Note: the PDK is modified. The flow below ran on IHP SG13G2 with a modified .lib file, in which the cells' delays, pin capacitances and power were randomly rescaled. The results are therefore not those of the original IHP SG13G2. The other PDK files (.lef, .gds, wire RC) are unchanged.

--- src/rtl/inference_sequencer_if.sv ---
// Control/status bundle between a host and the inference sequencer.
// The host drives launch/abort and per-stage done; the sequencer drives the rest.
interface inference_sequencer_if #(
  parameter int unsigned NUM_STAGES = 4,
  parameter int unsigned STAGE_W    = 2
);
  logic                  start;
  logic                  abort;
  logic [NUM_STAGES-1:0] stage_done;
  logic [NUM_STAGES-1:0] stage_rstn;
  logic                  busy;
  logic                  done;
  logic                  error;
  logic [STAGE_W-1:0]    cur_stage;
  logic [31:0]           cycle_count;

  modport master (
    output start, abort, stage_done,
    input  stage_rstn, busy, done, error, cur_stage, cycle_count
  );

  modport slave (
    input  start, abort, stage_done,
    output stage_rstn, busy, done, error, cur_stage, cycle_count
  );
endinterface

--- src/rtl/inference_sequencer.sv ---
// Releases a chain of layer blocks from reset one at a time, advancing on each
// stage's done, with a per-stage timeout, abort, and a CLEAR+RUN cycle counter.
module inference_sequencer #(
    parameter int unsigned NUM_STAGES = 4,
    parameter int unsigned STAGE_W    = 2,
    parameter int unsigned TIMEOUT    = 100000,
    parameter int unsigned RST_CYCLES = 2
) (
    input logic                  clk,
    input logic                  rst,
    inference_sequencer_if.slave bus
);

    localparam int unsigned TMR_W = $clog2(TIMEOUT + 1);
    localparam int unsigned CLR_W = $clog2(RST_CYCLES + 1);

    typedef enum logic [2:0] {IDLE, CLEAR, RUN, HOLD, FAULT} state_t;

    state_t                state_q, state_d;
    logic [NUM_STAGES-1:0] stage_rstn_q, stage_rstn_d;
    logic                  busy_q, busy_d;
    logic                  done_q, done_d;
    logic                  error_q, error_d;
    logic [STAGE_W-1:0]    cur_stage_q, cur_stage_d;
    logic [31:0]           cycle_count_q, cycle_count_d;
    logic [TMR_W-1:0]      timer_q, timer_d;
    logic [CLR_W-1:0]      clr_cnt_q, clr_cnt_d;
    logic [31:0]           count_inc;

    always_comb begin
        state_d       = state_q;
        stage_rstn_d  = stage_rstn_q;
        busy_d        = busy_q;
        done_d        = 1'b0;
        error_d       = error_q;
        cur_stage_d   = cur_stage_q;
        cycle_count_d = cycle_count_q;
        timer_d       = timer_q;
        clr_cnt_d     = clr_cnt_q;
        count_inc     = (cycle_count_q == '1) ? cycle_count_q : cycle_count_q + 32'd1;

        case (state_q)
            IDLE, HOLD, FAULT: begin
                if (bus.start) begin
                    state_d       = CLEAR;
                    stage_rstn_d  = '0;
                    busy_d        = 1'b1;
                    error_d       = 1'b0;
                    cur_stage_d   = '0;
                    cycle_count_d = '0;
                    clr_cnt_d     = '0;
                end
            end
            CLEAR: begin
                cycle_count_d = count_inc;
                if (bus.abort) begin
                    state_d      = IDLE;
                    stage_rstn_d = '0;
                    busy_d       = 1'b0;
                end else if (clr_cnt_q == CLR_W'(RST_CYCLES - 1)) begin
                    state_d      = RUN;
                    stage_rstn_d = {stage_rstn_q[NUM_STAGES-2:0], 1'b1};
                    timer_d      = '0;
                end else begin
                    clr_cnt_d = clr_cnt_q + CLR_W'(1);
                end
            end
            RUN: begin
                cycle_count_d = count_inc;
                // abort beats stage done, which beats timeout on the same cycle
                if (bus.abort) begin
                    state_d      = IDLE;
                    stage_rstn_d = '0;
                    busy_d       = 1'b0;
                end else if (bus.stage_done[cur_stage_q]) begin
                    if (cur_stage_q == STAGE_W'(NUM_STAGES - 1)) begin
                        state_d = HOLD;
                        busy_d  = 1'b0;
                        done_d  = 1'b1;
                    end else begin
                        cur_stage_d  = cur_stage_q + STAGE_W'(1);
                        stage_rstn_d = {stage_rstn_q[NUM_STAGES-2:0], 1'b1};
                        timer_d      = '0;
                    end
                end else if (timer_q == TMR_W'(TIMEOUT - 1)) begin
                    state_d      = FAULT;
                    stage_rstn_d = '0;
                    busy_d       = 1'b0;
                    error_d      = 1'b1;
                end else begin
                    timer_d = timer_q + TMR_W'(1);
                end
            end
            default: begin
                state_d      = IDLE;
                stage_rstn_d = '0;
                busy_d       = 1'b0;
            end
        endcase
    end

    always_ff @(posedge clk) begin
        if (rst) begin
            state_q       <= IDLE;
            stage_rstn_q  <= '0;
            busy_q        <= 1'b0;
            done_q        <= 1'b0;
            error_q       <= 1'b0;
            cur_stage_q   <= '0;
            cycle_count_q <= '0;
            timer_q       <= '0;
            clr_cnt_q     <= '0;
        end else begin
            state_q       <= state_d;
            stage_rstn_q  <= stage_rstn_d;
            busy_q        <= busy_d;
            done_q        <= done_d;
            error_q       <= error_d;
            cur_stage_q   <= cur_stage_d;
            cycle_count_q <= cycle_count_d;
            timer_q       <= timer_d;
            clr_cnt_q     <= clr_cnt_d;
        end
    end

    assign bus.stage_rstn  = stage_rstn_q;
    assign bus.busy        = busy_q;
    assign bus.done        = done_q;
    assign bus.error       = error_q;
    assign bus.cur_stage   = cur_stage_q;
    assign bus.cycle_count = cycle_count_q;

endmodule

--- src/flat_wrapper.sv ---
// flat-port wrapper written by rule: the top's interface ports become plain ports
module inference_sequencer_flat 
#(
    parameter int unsigned NUM_STAGES = 4,
    parameter int unsigned STAGE_W    = 2,
    parameter int unsigned TIMEOUT    = 100000,
    parameter int unsigned RST_CYCLES = 2
)
  (clk, rst, bus_start, bus_abort, bus_stage_done, bus_stage_rstn, bus_busy, bus_done, bus_error, bus_cur_stage, bus_cycle_count);
  inference_sequencer_if #(.NUM_STAGES(NUM_STAGES), .STAGE_W(STAGE_W)) bus_i ();
  input logic clk;
  input logic rst;
  input wire logic [$bits(bus_i.start)-1:0] bus_start;
  input wire logic [$bits(bus_i.abort)-1:0] bus_abort;
  input wire logic [$bits(bus_i.stage_done)-1:0] bus_stage_done;
  output wire logic [$bits(bus_i.stage_rstn)-1:0] bus_stage_rstn;
  output wire logic [$bits(bus_i.busy)-1:0] bus_busy;
  output wire logic [$bits(bus_i.done)-1:0] bus_done;
  output wire logic [$bits(bus_i.error)-1:0] bus_error;
  output wire logic [$bits(bus_i.cur_stage)-1:0] bus_cur_stage;
  output wire logic [$bits(bus_i.cycle_count)-1:0] bus_cycle_count;
  assign bus_i.start = bus_start;
  assign bus_i.abort = bus_abort;
  assign bus_i.stage_done = bus_stage_done;
  assign bus_stage_rstn = bus_i.stage_rstn;
  assign bus_busy = bus_i.busy;
  assign bus_done = bus_i.done;
  assign bus_error = bus_i.error;
  assign bus_cur_stage = bus_i.cur_stage;
  assign bus_cycle_count = bus_i.cycle_count;
  inference_sequencer #(.NUM_STAGES(NUM_STAGES), .STAGE_W(STAGE_W), .TIMEOUT(TIMEOUT), .RST_CYCLES(RST_CYCLES)) u_core (.clk(clk), .rst(rst), .bus(bus_i));
endmodule
--- config.mk ---
export PLATFORM = ihp-sg13g2
export DESIGN_NAME = inference_sequencer_flat
export DESIGN_NICKNAME = d
export VERILOG_FILES = /design/src/rtl/inference_sequencer_if.sv /design/src/rtl/inference_sequencer.sv /design/src/flat_wrapper.sv
export SDC_FILE = /design/constraint.sdc
export NUM_CORES = 1
export LEC_CHECK = 0
export CORE_UTILIZATION = 57
export DETAILED_ROUTE_END_ITERATION = 8
export DONT_BUFFER_PORTS = 1
export LIB_FILES = /design/modified/sg13g2_stdcell_typ_1p20V_25C.lib
export PLACE_DENSITY = 0.78
export RECOVER_POWER = 50
export SLEW_MARGIN = 20
export SYNTH_ARGS = -nofsm -noshare
export SYNTH_HDL_FRONTEND = slang
export SYNTH_SLANG_ARGS = --single-unit
--- constraint.sdc ---
create_clock -name clk -period 1.6 [get_ports clk]
set_input_delay 0.16 -clock clk [delete_from_list [all_inputs] [get_ports clk]]
set_output_delay 0.16 -clock clk [all_outputs]
set_load 0.01 [all_outputs]
--- ihp-sg13g2_excerpts/config.mk ---
# Some lines of ihp-sg13g2/config.mk
# The design's config.mk overrides what is set with ?=.
export DONT_USE_CELLS += \
sg13g2_lgcp_1 \
sg13g2_sighold \
sg13g2_slgcp_1 \
sg13g2_dfrbp_2
export CORE_MARGIN ?= 17.5
export PLACE_DENSITY ?= 0.65
export MIN_ROUTING_LAYER    ?= Metal2
export MAX_ROUTING_LAYER    ?= Metal5
--- ihp-sg13g2_excerpts/tech.lef ---
# Some lines of ihp-sg13g2/lef/sg13g2_tech.lef
LAYER Metal2
  TYPE ROUTING ;
  DIRECTION VERTICAL ;
  PITCH 0.48 ;
  WIDTH 0.20 ;
END Metal2
LAYER Metal3
  TYPE ROUTING ;
  DIRECTION HORIZONTAL ;
  PITCH 0.42 ;
  WIDTH 0.20 ;
END Metal3
LAYER Metal4
  TYPE ROUTING ;
  DIRECTION VERTICAL ;
  PITCH 0.48 ;
  WIDTH 0.20 ;
END Metal4
LAYER Metal5
  TYPE ROUTING ;
  DIRECTION HORIZONTAL ;
  PITCH 0.42 ;
  WIDTH 0.20 ;
END Metal5
# Some lines of ihp-sg13g2/lef/sg13g2_stdcell.lef
SITE CoreSite
  CLASS CORE ;
  SIZE 0.48 BY 3.78 ;
END CoreSite
--- ihp-sg13g2_excerpts/setRC.tcl ---
# Some lines of ihp-sg13g2/setRC.tcl
# Resistance in kohm and capacitance in pF, per um of wire. Final timing uses extracted values instead.
set_layer_rc -layer Metal2 -resistance 2.53519E-03 -capacitance 1.69121E-04
set_layer_rc -layer Metal3 -resistance 1.54329E-03 -capacitance 1.82832E-04
set_layer_rc -layer Metal4 -resistance 6.31424E-04 -capacitance 1.66454E-04
set_layer_rc -layer Metal5 -resistance 6.84051E-04 -capacitance 8.57431E-05
set_wire_rc -signal -resistance 2.07259E-03 -capacitance 1.73072E-04
set_wire_rc -clock -resistance 2.48603E-03 -capacitance 1.44812E-04
--- ihp-sg13g2_excerpts/modified/cells.lib ---
/* modified .lib: these are not the original PDK's values */
/* Excerpt of the modified library that the flow read. Cells: for some kinds of gate, the type with
   the most total area after synthesis (run 1). Some cells of the worst setup path after layout (run
   1) are included. Delay tables are given for some arcs of that path, cut to the rows and columns
   near its slews and loads. The other tables are samples, cut to their first index points.
   Everything else is left out. */
/* /design/modified/sg13g2_stdcell_typ_1p20V_25C.lib (modified) */
library (sg13g2_stdcell_typ_1p20V_25C) {
  delay_model : table_lookup;
  capacitive_load_unit (1,pf);
  leakage_power_unit : "1pW";
  time_unit : "1ns";
  voltage_unit : "1V";
  nom_voltage : 1.2;
  power_lut_template (POWER_7x7ds1) {
    variable_1 : input_transition_time;
    variable_2 : total_output_net_capacitance;
  }
  lu_table_template (TIMING_DELAY_7x7ds1) {
    variable_1 : input_net_transition;
    variable_2 : total_output_net_capacitance;
  }
  power_lut_template (passive_POWER_7x1ds1) {
    variable_1 : input_transition_time;
  }
  cell (sg13g2_a21oi_1) {
    area : 9.072;
    cell_leakage_power : 70.9757;
    pin (Y) {
      direction : "output";
      function : "!((A1*A2)+B1)";
      internal_power () {
        related_pin : "B1";
        rise_power (POWER_7x7ds1) {
          index_1 ("0.0186, 0.0966");
          index_2 ("0.001, 0.0234, 0.039");
          values ( \
            "0.00260164, 0.00312072, 0.00307284", \
            "0.00253268, 0.00283201, 0.00288773" \
          );
        }
      }
    }
    pin (A1) {
      direction : "input";
      capacitance : 0.00286322;
      rise_capacitance : 0.00283662;
      fall_capacitance : 0.00288982;
    }
    pin (A2) {
      direction : "input";
      capacitance : 0.00289702;
      rise_capacitance : 0.00294103;
      fall_capacitance : 0.002853;
    }
    pin (B1) {
      direction : "input";
      capacitance : 0.00273438;
      rise_capacitance : 0.00280136;
      fall_capacitance : 0.0026674;
    }
  }
  cell (sg13g2_a21oi_2) {
    area : 14.5152;
    pin (Y) {
      direction : "output";
      function : "!((A1*A2)+B1)";
      timing () {
        related_pin : "A2";
        timing_sense : negative_unate;
        timing_type : combinational;
        cell_rise (TIMING_DELAY_7x7ds1) {
          index_1 ("0.0186, 0.0966");
          index_2 ("0.001, 0.0468, 0.078");
          values ( \
            "0.0515054, 0.18758, 0.278814", \
            "0.0793341, 0.221045, 0.312406" \
          );
        }
      }
    }
    pin (A1) {
      direction : "input";
      capacitance : 0.00552239;
      rise_capacitance : 0.0054702;
      fall_capacitance : 0.00557456;
    }
    pin (A2) {
      direction : "input";
      capacitance : 0.00577627;
      rise_capacitance : 0.00586279;
      fall_capacitance : 0.00568974;
    }
    pin (B1) {
      direction : "input";
      capacitance : 0.0053581;
      rise_capacitance : 0.00549257;
      fall_capacitance : 0.00522363;
    }
  }
  cell (sg13g2_and2_1) {
    area : 9.072;
    cell_leakage_power : 111.464;
    pin (X) {
      direction : "output";
      function : "(A*B)";
    }
    pin (A) {
      direction : "input";
      capacitance : 0.0019832;
      rise_capacitance : 0.00198461;
      fall_capacitance : 0.00198178;
    }
    pin (B) {
      direction : "input";
      capacitance : 0.00197817;
      rise_capacitance : 0.00201981;
      fall_capacitance : 0.00193654;
    }
  }
  cell (sg13g2_and2_2) {
    area : 10.8864;
    pin (X) {
      direction : "output";
      function : "(A*B)";
      timing () {
        related_pin : "B";
        timing_sense : positive_unate;
        timing_type : combinational;
        cell_rise (TIMING_DELAY_7x7ds1) {
          index_1 ("0.0186, 0.0966");
          index_2 ("0.001, 0.0468");
          values ( \
            "0.107113, 0.20363", \
            "0.148783, 0.246175" \
          );
        }
      }
    }
    pin (A) {
      direction : "input";
      capacitance : 0.00198014;
      rise_capacitance : 0.00198326;
      fall_capacitance : 0.00197701;
    }
    pin (B) {
      direction : "input";
      capacitance : 0.00199151;
      rise_capacitance : 0.0020369;
      fall_capacitance : 0.00194612;
    }
  }
  cell (sg13g2_buf_1) {
    area : 7.2576;
    cell_leakage_power : 50.7458;
    pin (X) {
      direction : "output";
      function : "A";
    }
    pin (A) {
      direction : "input";
      capacitance : 0.00258026;
      rise_capacitance : 0.00261371;
      fall_capacitance : 0.00254682;
    }
  }
  cell (sg13g2_buf_4) {
    area : 14.5152;
    pin (X) {
      direction : "output";
      function : "A";
      timing () {
        related_pin : "A";
        timing_sense : positive_unate;
        timing_type : combinational;
        cell_fall (TIMING_DELAY_7x7ds1) {
          index_1 ("0.0966, 0.174");
          index_2 ("0.001, 0.0936, 0.156");
          values ( \
            "0.122809, 0.203018, 0.246769", \
            "0.153166, 0.23594, 0.279652" \
          );
        }
      }
    }
    pin (A) {
      direction : "input";
      capacitance : 0.00422045;
      rise_capacitance : 0.00439949;
      fall_capacitance : 0.00404143;
    }
  }
  cell (sg13g2_buf_8) {
    area : 23.5872;
    pin (X) {
      direction : "output";
      function : "A";
      timing () {
        related_pin : "A";
        timing_sense : positive_unate;
        timing_type : combinational;
        cell_rise (TIMING_DELAY_7x7ds1) {
          index_1 ("0.174, 0.3294, 0.6408");
          index_2 ("0.001, 0.1872, 0.312");
          values ( \
            "0.145479, 0.238935, 0.292592", \
            "0.189228, 0.288173, 0.341396", \
            "0.249547, 0.360246, 0.412605" \
          );
        }
      }
    }
    pin (A) {
      direction : "input";
      capacitance : 0.00976499;
      rise_capacitance : 0.00992809;
      fall_capacitance : 0.0096019;
    }
  }
  cell (sg13g2_dfrbpq_1) {
    area : 48.9888;
    cell_leakage_power : 393.097;
    pin (Q) {
      direction : "output";
      function : "IQ";
      timing () {
        related_pin : "CLK";
        timing_sense : non_unate;
        timing_type : rising_edge;
        cell_rise (TIMING_DELAY_7x7ds1) {
          index_1 ("0.0186, 0.0966");
          index_2 ("0.001, 0.0234, 0.039");
          values ( \
            "0.226652, 0.321256, 0.384064", \
            "0.28113, 0.376568, 0.439544" \
          );
        }
      }
    }
    pin (CLK) {
      direction : "input";
      capacitance : 0.00276968;
      rise_capacitance : 0.00296935;
      fall_capacitance : 0.00253673;
      internal_power () {
        rise_power (passive_POWER_7x1ds1) {
          index_1 ("0.0186, 0.0966");
          values ( \
            "0.0104945, 0.0101275" \
          );
        }
      }
    }
    pin (D) {
      direction : "input";
      capacitance : 0.00141962;
      rise_capacitance : 0.00140953;
      fall_capacitance : 0.00142972;
    }
    pin (RESET_B) {
      direction : "input";
      capacitance : 0.00508666;
      rise_capacitance : 0.00509659;
      fall_capacitance : 0.00507838;
    }
    ff (IQ,IQN) {
      clear : "RESET_B'";
      clocked_on : "CLK";
      next_state : "D";
    }
  }
  cell (sg13g2_inv_1) {
    area : 5.4432;
    cell_leakage_power : 45.9923;
    pin (Y) {
      direction : "output";
      function : "!(A)";
      timing () {
        related_pin : "A";
        timing_sense : negative_unate;
        timing_type : combinational;
        cell_rise (TIMING_DELAY_7x7ds1) {
          index_1 ("0.0186, 0.0966, 0.174");
          index_2 ("0.001, 0.0234, 0.039");
          values ( \
            "0.0201534, 0.083199, 0.125574", \
            "0.0390367, 0.124831, 0.168895", \
            "0.0484701, 0.157809, 0.207012" \
          );
        }
      }
    }
    pin (A) {
      direction : "input";
      capacitance : 0.00332624;
      rise_capacitance : 0.00338627;
      fall_capacitance : 0.00326622;
    }
  }
  cell (sg13g2_mux2_1) {
    area : 18.144;
    cell_leakage_power : 206.925;
    pin (X) {
      direction : "output";
      function : "(!S*A0)+(S*A1)";
      timing () {
        related_pin : "A0";
        timing_sense : positive_unate;
        timing_type : combinational;
        cell_rise (TIMING_DELAY_7x7ds1) {
          index_1 ("0.0186, 0.0966, 0.174");
          index_2 ("0.001, 0.0234, 0.039");
          values ( \
            "0.080873, 0.153164, 0.198604", \
            "0.117227, 0.189858, 0.235397", \
            "0.141965, 0.215511, 0.261196" \
          );
        }
      }
    }
    pin (A0) {
      direction : "input";
      capacitance : 0.00294738;
      rise_capacitance : 0.00299239;
      fall_capacitance : 0.00290236;
    }
    pin (A1) {
      direction : "input";
      capacitance : 0.00305769;
      rise_capacitance : 0.00310251;
      fall_capacitance : 0.00301286;
    }
    pin (S) {
      direction : "input";
      capacitance : 0.00535333;
      rise_capacitance : 0.00540239;
      fall_capacitance : 0.00530427;
    }
  }
  cell (sg13g2_nand4_1) {
    area : 10.8864;
    cell_leakage_power : 55.8588;
    pin (Y) {
      direction : "output";
      function : "!(A*B*C*D)";
      timing () {
        related_pin : "A";
        timing_sense : negative_unate;
        timing_type : combinational;
        cell_fall (TIMING_DELAY_7x7ds1) {
          index_1 ("0.0186, 0.0966, 0.174");
          index_2 ("0.001, 0.0234, 0.039");
          values ( \
            "0.0628564, 0.259831, 0.394587", \
            "0.0916122, 0.296451, 0.431712", \
            "0.111873, 0.33302, 0.469131" \
          );
        }
      }
    }
    pin (A) {
      direction : "input";
      capacitance : 0.00333039;
      rise_capacitance : 0.00336687;
      fall_capacitance : 0.00329391;
    }
    pin (B) {
      direction : "input";
      capacitance : 0.00349199;
      rise_capacitance : 0.0036041;
      fall_capacitance : 0.00337988;
    }
    pin (C) {
      direction : "input";
      capacitance : 0.00351372;
      rise_capacitance : 0.00364057;
      fall_capacitance : 0.00338688;
    }
    pin (D) {
      direction : "input";
      capacitance : 0.00347923;
      rise_capacitance : 0.00362067;
      fall_capacitance : 0.00333781;
    }
  }
  cell (sg13g2_nor2_1) {
    area : 7.2576;
    cell_leakage_power : 43.1202;
    pin (Y) {
      direction : "output";
      function : "!(A+B)";
      timing () {
        related_pin : "A";
        timing_sense : negative_unate;
        timing_type : combinational;
        cell_rise (TIMING_DELAY_7x7ds1) {
          index_1 ("0.0186, 0.0966, 0.174");
          index_2 ("0.001, 0.0234");
          values ( \
            "0.0335583, 0.138334", \
            "0.0524885, 0.163232", \
            "0.0627744, 0.184957" \
          );
        }
      }
    }
    pin (A) {
      direction : "input";
      capacitance : 0.00237173;
      rise_capacitance : 0.0023495;
      fall_capacitance : 0.00239396;
    }
    pin (B) {
      direction : "input";
      capacitance : 0.00227687;
      rise_capacitance : 0.00233436;
      fall_capacitance : 0.00221937;
    }
  }
  cell (sg13g2_o21ai_1) {
    area : 9.072;
    cell_leakage_power : 58.2544;
    pin (Y) {
      direction : "output";
      function : "!((A1+A2)*B1)";
      timing () {
        related_pin : "A2";
        timing_sense : negative_unate;
        timing_type : combinational;
        cell_fall (TIMING_DELAY_7x7ds1) {
          index_1 ("0.0186, 0.0966");
          index_2 ("0.001, 0.0234");
          values ( \
            "0.0550514, 0.187142", \
            "0.0875918, 0.236237" \
          );
        }
      }
      internal_power () {
        related_pin : "B1";
        rise_power (POWER_7x7ds1) {
          index_1 ("0.0186, 0.0966");
          index_2 ("0.001, 0.0234");
          values ( \
            "0.00155353, 0.00202463", \
            "0.00141284, 0.00180812" \
          );
        }
      }
    }
    pin (A1) {
      direction : "input";
      capacitance : 0.00316926;
      rise_capacitance : 0.00325633;
      fall_capacitance : 0.00308218;
    }
    pin (A2) {
      direction : "input";
      capacitance : 0.00314016;
      rise_capacitance : 0.00331589;
      fall_capacitance : 0.00296444;
    }
    pin (B1) {
      direction : "input";
      capacitance : 0.00301705;
      rise_capacitance : 0.00310164;
      fall_capacitance : 0.00293246;
    }
  }
  cell (sg13g2_or2_1) {
    area : 9.072;
    cell_leakage_power : 82.7244;
    pin (X) {
      direction : "output";
      function : "(A+B)";
      timing () {
        related_pin : "A";
        timing_sense : positive_unate;
        timing_type : combinational;
        cell_rise (TIMING_DELAY_7x7ds1) {
          index_1 ("0.0186, 0.0966, 0.174");
          index_2 ("0.001, 0.0234");
          values ( \
            "0.077786, 0.168831", \
            "0.129072, 0.220839", \
            "0.162146, 0.255112" \
          );
        }
      }
    }
    pin (A) {
      direction : "input";
      capacitance : 0.00222187;
      rise_capacitance : 0.00221337;
      fall_capacitance : 0.00223037;
    }
    pin (B) {
      direction : "input";
      capacitance : 0.00206741;
      rise_capacitance : 0.00211406;
      fall_capacitance : 0.00202074;
    }
  }
  cell (sg13g2_tiehi) {
    area : 7.2576;
    cell_leakage_power : 40.0656;
    pin (L_HI) {
      direction : "output";
      function : "1";
    }
  }
  cell (sg13g2_xnor2_1) {
    area : 14.5152;
    cell_leakage_power : 126.599;
    pin (Y) {
      direction : "output";
      function : "!(A^B)";
      timing () {
        related_pin : "A";
        timing_sense : non_unate;
        timing_type : combinational;
        cell_rise (TIMING_DELAY_7x7ds1) {
          index_1 ("0.0186, 0.0966");
          index_2 ("0.001, 0.0234, 0.039");
          values ( \
            "0.0582038, 0.199464, 0.295691", \
            "0.0876734, 0.233884, 0.330501" \
          );
        }
      }
    }
    pin (A) {
      direction : "input";
      capacitance : 0.0047223;
      rise_capacitance : 0.00475018;
      fall_capacitance : 0.00469442;
    }
    pin (B) {
      direction : "input";
      capacitance : 0.00427418;
      rise_capacitance : 0.00429207;
      fall_capacitance : 0.00425629;
    }
  }
}
(results with the modified .lib)
Cells and area after synthesis (run 1), for the excerpt's cell types.
Instances and area: dfrbpq_1 (count 63, area of all instances 3086.3 um^2); a21oi_1 (count 41, area of all instances 372.0 um^2); o21ai_1 (count 41, area of all instances 372.0 um^2); nor2_1 (count 49, area of all instances 355.6 um^2); nand4_1 (count 22, area of all instances 239.5 um^2); and2_1 (count 18, area of all instances 163.3 um^2); xnor2_1 (count 11, area of all instances 159.7 um^2); buf_1 (count 21, area of all instances 152.4 um^2); inv_1 (count 24, area of all instances 130.6 um^2); mux2_1 (count 6, area of all instances 108.9 um^2); or2_1 (count 6, area of all instances 54.4 um^2); buf_4 (count 3, area of all instances 43.5 um^2); buf_8 (count 1, area of all instances 23.6 um^2); a21oi_2 (count 1, area of all instances 14.5 um^2); tiehi (count 1, area of all instances 7.3 um^2); other types (18) (count 154, area of all instances 1589.3 um^2); all cells (count 462, area of all instances 6872.9 um^2).

Cell delays on the worst setup path of the routed design (run 1). Extracted parasitics: loads include the wires, and delays are computed at the effective capacitance, not at the whole load.

Path type: reg-to-reg. Launch clock arrival: 0.4481 ns.

Arcs: dfrbpq_1 (arc CLK to Q, edge in and out rise to rise, input wire delay 0.0000 ns, input slew 0.0440 ns, load capacitance 0.0101 pF, cell delay 0.2828 ns, output arrival 0.7309 ns); and2_2 (arc B to X, edge in and out rise to rise, input wire delay 0.0001 ns, input slew 0.0731 ns, load capacitance 0.0211 pF, cell delay 0.1787 ns, output arrival 0.9097 ns); nand4_1 (arc A to Y, edge in and out rise to fall, input wire delay 0.0005 ns, input slew 0.0739 ns, load capacitance 0.0118 pF, cell delay 0.1812 ns, output arrival 1.0914 ns); nand3b_1 (arc A_N to Y, edge in and out fall to fall, input wire delay 0.0002 ns, input slew 0.1793 ns, load capacitance 0.0108 pF, cell delay 0.2074 ns, output arrival 1.2989 ns); buf_4 (arc A to X, edge in and out fall to fall, input wire delay 0.0002 ns, input slew 0.1326 ns, load capacitance 0.0384 pF, cell delay 0.1694 ns, output arrival 1.4685 ns); a21oi_2 (arc A2 to Y, edge in and out fall to rise, input wire delay 0.0005 ns, input slew 0.0563 ns, load capacitance 0.0626 pF, cell delay 0.2488 ns, output arrival 1.7178 ns); buf_8 (arc A to X, edge in and out rise to rise, input wire delay 0.0022 ns, input slew 0.2795 ns, load capacitance 0.0207 pF, cell delay 0.1854 ns, output arrival 1.9055 ns); o21ai_1 (arc A2 to Y, edge in and out rise to fall, input wire delay 0.0001 ns, input slew 0.0440 ns, load capacitance 0.0063 pF, cell delay 0.0982 ns, output arrival 2.0037 ns); a21oi_1 (arc A1 to Y, edge in and out fall to rise, input wire delay 0.0001 ns, input slew 0.0925 ns, load capacitance 0.0071 pF, cell delay 0.1102 ns, output arrival 2.1140 ns).

Data arrival time: 2.1141 ns. Required time: 1.8251 ns. Setup slack: -0.2890 ns.

(results with the modified .lib)
==> results of run 1 <==
## logic make-up (layout without fill, tap and decap cells)
family	Yosys count	in the layout	synth area share, %
xor gates and xnor gates	18	18	3.802
DFF	63	63	44.91
muxes	7	7	2.138
buffers and inverters	58	210	6.283
and+or+nand+nor	217	217	28.85
other	1	63	0.1056
AOI/OAI and AO/OA	98	98	13.91
## sequential cells by signal (all words and copies together) (netlist names)
signal / count
u_core.bus.stage_rstn: 4
u_core.bus.done: 1
u_core.bus.error: 1
u_core.timer_q: 17
u_core.bus.cycle_count: 32
u_core.bus.busy: 1
u_core.state_q: 3
u_core.clr_cnt_q: 2
u_core.bus.cur_stage: 2
## worst register-to-register path: cells and delay by family, from the launching register on
| kind | cells | stage delay, ps |
|---|---|---|
| AO/OA/AOI/OAI | 3 | 460 |
| buffers and inverters | 2 | 360 |
| flip-flops | 1 | 280 |
| AND/OR/NAND/NOR | 3 | 570 |
## routing by layer
layer / vias up / track usage [%]
Metal1: 2030 / -
Metal2: 1891 / 28.63
Metal3: 217 / 15.46
Metal4: 4 / 0.4364
Metal5: - / 0
## per-stage QoR
step	setup slack (ps)	instances	area [um^2]	hold WS, ps	util (%)
after floorplan	-150.2	524	7388	319.2	-
after global placement	-219.2	610	7980	246.5	68.89
after detailed placement	-254.8	610	7980	255.5	68.89
after CTS	-154.9	671	9048	-223.1	78.12
after global routing	-419.8	676	9253	8.166	79.89
final	-289.0	676	9253	24.35	79.89
## synth_stat cells, types with 4 or more instances
master	n
dfrbpq_1	63
nor2_1	49
a21oi_1	41
o21ai_1	41
nand2_1	29
inv_1	24
nand4_1	22
buf_1	21
nand3_1	20
nor4_1	19
and2_1	18
nor3_1	16
nor2b_1	11
xnor2_1	11
buf_2	9
nand2b_1	9
a21o_1	7
xor2_1	7
a221oi_1	6
mux2_1	6
nand3b_1	6
or2_1	6
or3_1	4
## how the worst max path moves through the flow
stage / start / end
floorplan: u_core.timer_q[2] / u_core.timer_q[8]
global placement: u_core.timer_q[3] / u_core.timer_q[7]
detailed placement: u_core.timer_q[3] / u_core.timer_q[9]
CTS: u_core.timer_q[0] / u_core.state_q[0]
global route: u_core.bus.cycle_count[3] / u_core.bus.cycle_count[14]
finish: u_core.bus.cycle_count[27] / u_core.bus.cycle_count[14]
## cell usage in the layout (no fill, tap or decap), types with 2 or more instances in the layout
cell	netlist	routed
dfrbpq_1	63	49
a21o_1	7	7
xor2_1	7	7
nand4_1	22	22
and4_1	3	3
buf_2	9	18
nor2_2	0	22
tiehi	1	63
nor3_1	16	12
o21ai_1	41	41
or3_1	4	4
nand2_1	29	27
nor3_2	0	4
a21oi_2	1	9
nand2b_1	9	9
nor2b_2	0	2
dlygate4sd3_1	0	11
nand3b_1	6	6
a21oi_1	41	33
or2_1	6	6
dfrbpq_2	0	14
buf_8	1	28
nand3_1	20	20
nand2_2	0	2
and2_1	18	15
and3_1	3	3
a221oi_1	6	6
mux2_1	6	6
inv_1	24	24
nor4_2	1	7
buf_1	21	125
buf_4	3	4
nor4_1	19	13
nor2b_1	11	9
nor2_1	49	27
and2_2	0	3
xnor2_1	11	11
a22oi_1	2	2
## power groups by stage
stage               registers (mW)  clock network, mW  logic [mW]
detailed placement            2.11                  0       0.595
floorplan                     2.11                  0       0.431
global placement              2.11                  0       0.578
finish                        2.08               1.46       0.793
global route                  2.08               1.55       0.860
CTS                           2.08               1.46       0.690
## area by class of cell
cell class,instances,area share [%]
timing repair buffer,154,15.84
sequential,63,33.63
inverter,24,1.412
multi-input combinational,340,38.75
tie,63,4.941
clock buffer,32,5.431
## what timing repair did
action	CTS	global route
hold endpoints to repair	30	22
hold buffers	8	3
resized for setup	56	29
setup buffers	24	7
pin swaps	56	25
endpoints found under the setup margin	56	59
==> impl_metrics.yaml, run 1 <==
status:
  status: "finished, violations left"
  violations: "max-fanout violations, negative setup slack"
timing:
  setup_viol: 59
  setup_ws_ps: -289.0
  rsz0062_at_grt: "yes"
  fin_crit_sh_pct: 118.1
  tightest_slew_ps: 653.4
  fanout_violations: 2
  maxSlewViolCount: 0
  min_period_ps: 1889
  finClkSkew_ps: 7.143
  hold_violations: 0
  tns_ps: -11780
  max_freq_mhz: 529.4
  max_slew_margin_pct: 73.94
global_route:
  grt_first_pass_wirelength_mm: 25.78
  gr-usage-all-layers_pct: 10.70
  antenna_found_initial: 0
  grt_pass1_vias: 3961
  overflow: 0
  grt_max_degree: 28
routing:
  finalWirelength_mm: 16.75
  drt-pass1-iter-count: 5
  vias: 4142
  avgViaCountPerCell: 6.127
  drc_errors: 0
  top_layer_used: "Metal5"
  wl_metal3_mm: 6.970
  wl_per_cell_um: 24.77
  ant_nets: 0
  metal2_length_mm: 8.532
  drt-initial-drc-count: 458
  wl_metal4_mm: 1.229
power_and_ir_drop:
  power_frac_seq_pct: 48.0
  internal-power_mw: 3.335
  ir_drop_mv: 7.067
  powerDensity_nw_per_um2: 468.3
  p_leak_nw: 134.1
  design_power_total_mw: 4.334
  pwr-share-clk_pct: 33.7
  netSwitchingFraction_pct: 23.05
  p_switching_mw: 0.9992
  p_comb_share_pct: 18.3
yosys:
  synth_area_leader_cell: "dfrbpq_1"
  synth_cells: 462
  synth.avg_cell_area_um2: 14.88
  synth.top_cell.area_share_pct: 44.91
  yosys-top-cells-area: "dfrbpq_1 (45%), a21oi_1 (5.4%), o21ai_1 (5.4%)"
  seq_area_frac_synth_pct: 44.91
  ys_ff_latch: 63
  synth_cell_type_count: 33
  yosysWarnings: 1
  syn_area_um2: 6873
  synth_ff_type: "dfrbpq_1"
final_layout:
  drive_gt1_share_pct: 16.72
  nFillCells: 444
  areaGrowthSynthToFinish_pct: 34.64
  n_antenna_cell: 0
  seq_area_um2: 3112
  fin_nets: 671
  multiInputGateArea_um2: 3585
floorplan:
  die_y_um: 144.8
  n_tap_cell: 0
  start_util_pct: 59.34
  dieArea_um2: 20970
  die_x_um: 144.8
  num_io_pins: 49
  num_rows: 28
  core_area_um2: 11580
critical_path:
  setup.worst_path.start_class: "register"
  path_max_fanout: 5
  cp.required_ps: 1830
  r2r_end: "u_core.bus.cycle_count[14]"
  crit_cells: 8
  path_buf_inv: 2
  reg2reg_setup_slack_ps: -290
  arrival_ps: 2110
  max_stage_delay_ps: 280
  critPathTopFamily: "simple AND/OR/NAND/NOR gates"
  path_class: "register to register"
  critPathCaptureType: "register"
  reg2reg_from: "u_core.bus.cycle_count[27]"
  crit_slowest_cell: "dfrbpq_1"
  rr_worst_depth: 8
  path_cells: "and2_2 > nand4_1 > nand3b_1 > buf_4 > a21oi_2 > buf_8 > o21ai_1 > a21oi_1"
clock_network:
  clockBufferDepth: 2
  htreeDepth: 4
  clock-root-buffer: "buf_4"
  numCtsBuffers: 17
  clkLatencyLatePin_ps: 450
  cts.sinks: 63
  cts_tree: "built"
  path_clk_slew_ps: 50
min_path:
  holdPathEnd: "u_core.bus.busy"
  min_path_type: "input pin to register"
  min_from: "bus_start"
  whs_path_depth: 4
placement:
  dpl.hpwl_mm: 11.21
  port_buffers: 0
  place.gp.congestion: 0.4917
flow_run:
  maxCapViolations: 0
(Power assumes the default switching activity.)
==> run 2: changes to the inputs <==
- SKIP_CTS_REPAIR_TIMING: default -> 1
(results with the modified .lib)
==> run 2 against run 1 <==
  * Register-to-register slack gained 60 ps
  * Highest routed layer unchanged
  * First-iteration DRC count down 19%
  * Non-clock buffer count down 19
  * Count of clock-buffer cells in the layout stayed put
  * Critical endpoint is now u_core.timer_q[1]
  * Fmax grew 3.1%
  * Utilization shrank 2.5 points
  * The flow finishes with violations (negative hold slack, max-fanout violations, negative setup slack)
  * Total power shrank 1.1%
  * Final cell count decreased by 2.8%
==> impl_metrics.yaml, run 2 (synthesis results as in run 1) <==
final_layout:
  n_antenna_cell: 0
  areaGrowthSynthToFinish_pct: 30.41
  largest_reg_flops: 32
  drive_gt1_share_pct: 12.63
  postLayoutCellArea_um2: 8963
  mostFrequentLayoutCell: "buf_1"
  mostFrequentLayoutCells: "buf_1 (117), tiehi (63), dfrbpq_1 (55), o21ai_1 (41), nor2_1 (38)"
  fin_util_pct: 77.38
  nFillCells: 480
  stdcell_count: 657
  fin_nets: 652
global_route:
  grt_first_pass_wirelength_mm: 23.56
  gr-usage-all-layers_pct: 9.755
  grt_max_degree: 28
  antenna_found_initial: 0
  overflow: 0
  grt_pass1_vias: 3706
routing:
  wl_metal4_um: 947
  wl_metal3_mm: 6.638
  ant_nets: 0
  metal2_length_mm: 8.113
  vias: 3903
  drt-pass1-iter-count: 4
  wl_per_cell_um: 23.92
  drt-initial-drc-count: 369
  avgViaCountPerCell: 5.941
  finalWirelength_mm: 15.72
  drc_errors: 0
power_and_ir_drop:
  netSwitchingFraction_pct: 22.51
  internal-power_mw: 3.321
  powerDensity_nw_per_um2: 478.2
  p_switching_mw: 0.9646
  p_leak_nw: 142.1
  p_comb_share_pct: 17.5
  ir_drop_mv: 5.523
  pwr-share-clk_pct: 33.9
  power_frac_seq_pct: 48.6
clock_network:
  clock-root-buffer: "buf_4"
  cts_tree: "built"
  clkLatencyLatePin_ps: 440
  clockBufferDepth: 2
  path_clk_slew_ps: 50
  numCtsBuffers: 17
  cts.sinks: 63
  htreeDepth: 4
floorplan:
  die_x_um: 144.8
  die_y_um: 144.8
  num_io_pins: 49
  start_util_pct: 59.34
  num_rows: 28
  n_tap_cell: 0
  dieArea_um2: 20970
  core_area_um2: 11580
timing:
  rsz0062_at_grt: "yes"
  finClkSkew_ps: 7.193
  holdWs_ps: -222.5
  max_slew_margin_pct: 88.55
  setup_ws_ps: -231.7
  hold_violations: 23
  fanout_violations: 1
  tightest_slew_ps: 287.1
  setup_viol: 56
  min_period_ps: 1832
  fin_crit_sh_pct: 114.5
  maxSlewViolCount: 0
  max_freq_mhz: 545.9
critical_path:
  r2r_end: "u_core.timer_q[1]"
  rr_worst_depth: 8
  crit_path_frequent_cell: "o21ai_1"
  critPathTopFamily: "simple AND/OR/NAND/NOR gates"
  crit_cells: 8
  cp.required_ps: 1880
  max_stage_delay_ps: 270
  critPathCaptureType: "register"
  crit_slowest_cell: "dfrbpq_1"
  arrival_ps: 2110
  critical_path.endpoint: "u_core.timer_q[1]"
  reg2reg_from: "u_core.timer_q[0]"
  path_class: "register to register"
  setup.worst_path.start_class: "register"
  path_buf_inv: 2
  startpoint: "u_core.timer_q[0]"
  path_max_fanout: 8
  path_cells: "and4_1 > nand4_1 > o21ai_1 > nand3_1 > o21ai_1 > buf_2 > buf_8 > nor2_1"
  reg2reg_setup_slack_ps: -230
status:
  violations: "negative hold slack, max-fanout violations, negative setup slack"
  status: "finished, violations left"
placement:
  numPlacedInstances: 610
  post_dp_cell_area_um2: 7980
  place.gp.congestion: 0.4917
  port_buffers: 0
  dpl.hpwl_mm: 11.21
  pre_cts_ws_ps: -254.8
min_path:
  min_path_type: "input pin to register"
flow_run:
  maxCapViolations: 0
[run 2: changes by cell type in the layout (fill, tap and decap cells not counted), moves of 2 or more]
| cell | delta |
|---|---|
| dfrbpq_2 | -6 |
| buf_2 | -6 |
| nor2_1 | +11 |
| a21oi_2 | -2 |
| nor4_2 | -2 |
| buf_1 | -8 |
| a21oi_1 | +2 |
| dlygate4sd3_1 | -5 |
| nor2_2 | -11 |
| nor4_1 | +2 |
| dfrbpq_1 | +6 |
[run 2: power by group through the flow]
stage | combinational (mW) | clock, mW | sequential [mW]
6_report | 0.751 | 1.45 | 2.08
5_1_grt | 0.822 | 1.55 | 2.08
4_1_cts | 0.604 | 1.46 | 2.08
3_5_place_dp | 0.595 | 0 | 2.11
3_3_place_gp | 0.578 | 0 | 2.11
2_1_floorplan | 0.431 | 0 | 2.11
[run 2: layout make-up]
class | instances | area (um^2) | share of cell area (%)
multi-input cells | 340 | 3500 | 39.05
flip-flops and latches | 63 | 3101 | 34.60
repair buffers | 135 | 1272 | 14.19
clock buffers | 32 | 502.6 | 5.607
tie cells | 63 | 457.2 | 5.101
inverters | 24 | 130.6 | 1.457
[run 2: layer usage]
metal | vias up | global-route usage [%] | part of all wire [%]
Metal1 | 1989 | - | -
Metal2 | 1755 | 25.46 | 52
Metal4 | 2 | 0.2400 | 6.0
Metal3 | 157 | 14.68 | 42
Metal5 | - | 0 | 0.095
[run 2: how the worst min path moves through the flow]
| stage | from | to | cells past startpoint |
|---|---|---|---|
| floorplan | bus_abort | u_core.bus.done | 3 |
| detailed placement | rst | u_core.bus.cycle_count[29] | 1 |
| CTS | rst | u_core.bus.cycle_count[19] | 1 |
| global placement | rst | u_core.bus.cycle_count[19] | 1 |
| finish | rst | u_core.state_q[1] | 1 |
| global route | rst | u_core.state_q[1] | 1 |
[run 2: through the flow]
step | power, mW | hold WS [ps] | TNS, ps
finish | 4.286 | -222.5 | -9740
global route | 4.456 | -239.9 | -16070
CTS | 4.149 | -223.3 | -10140
detailed placement | 2.704 | 255.5 | -7658
global placement | 2.685 | 246.5 | -5106
floorplan | 2.538 | 319.2 | -1964
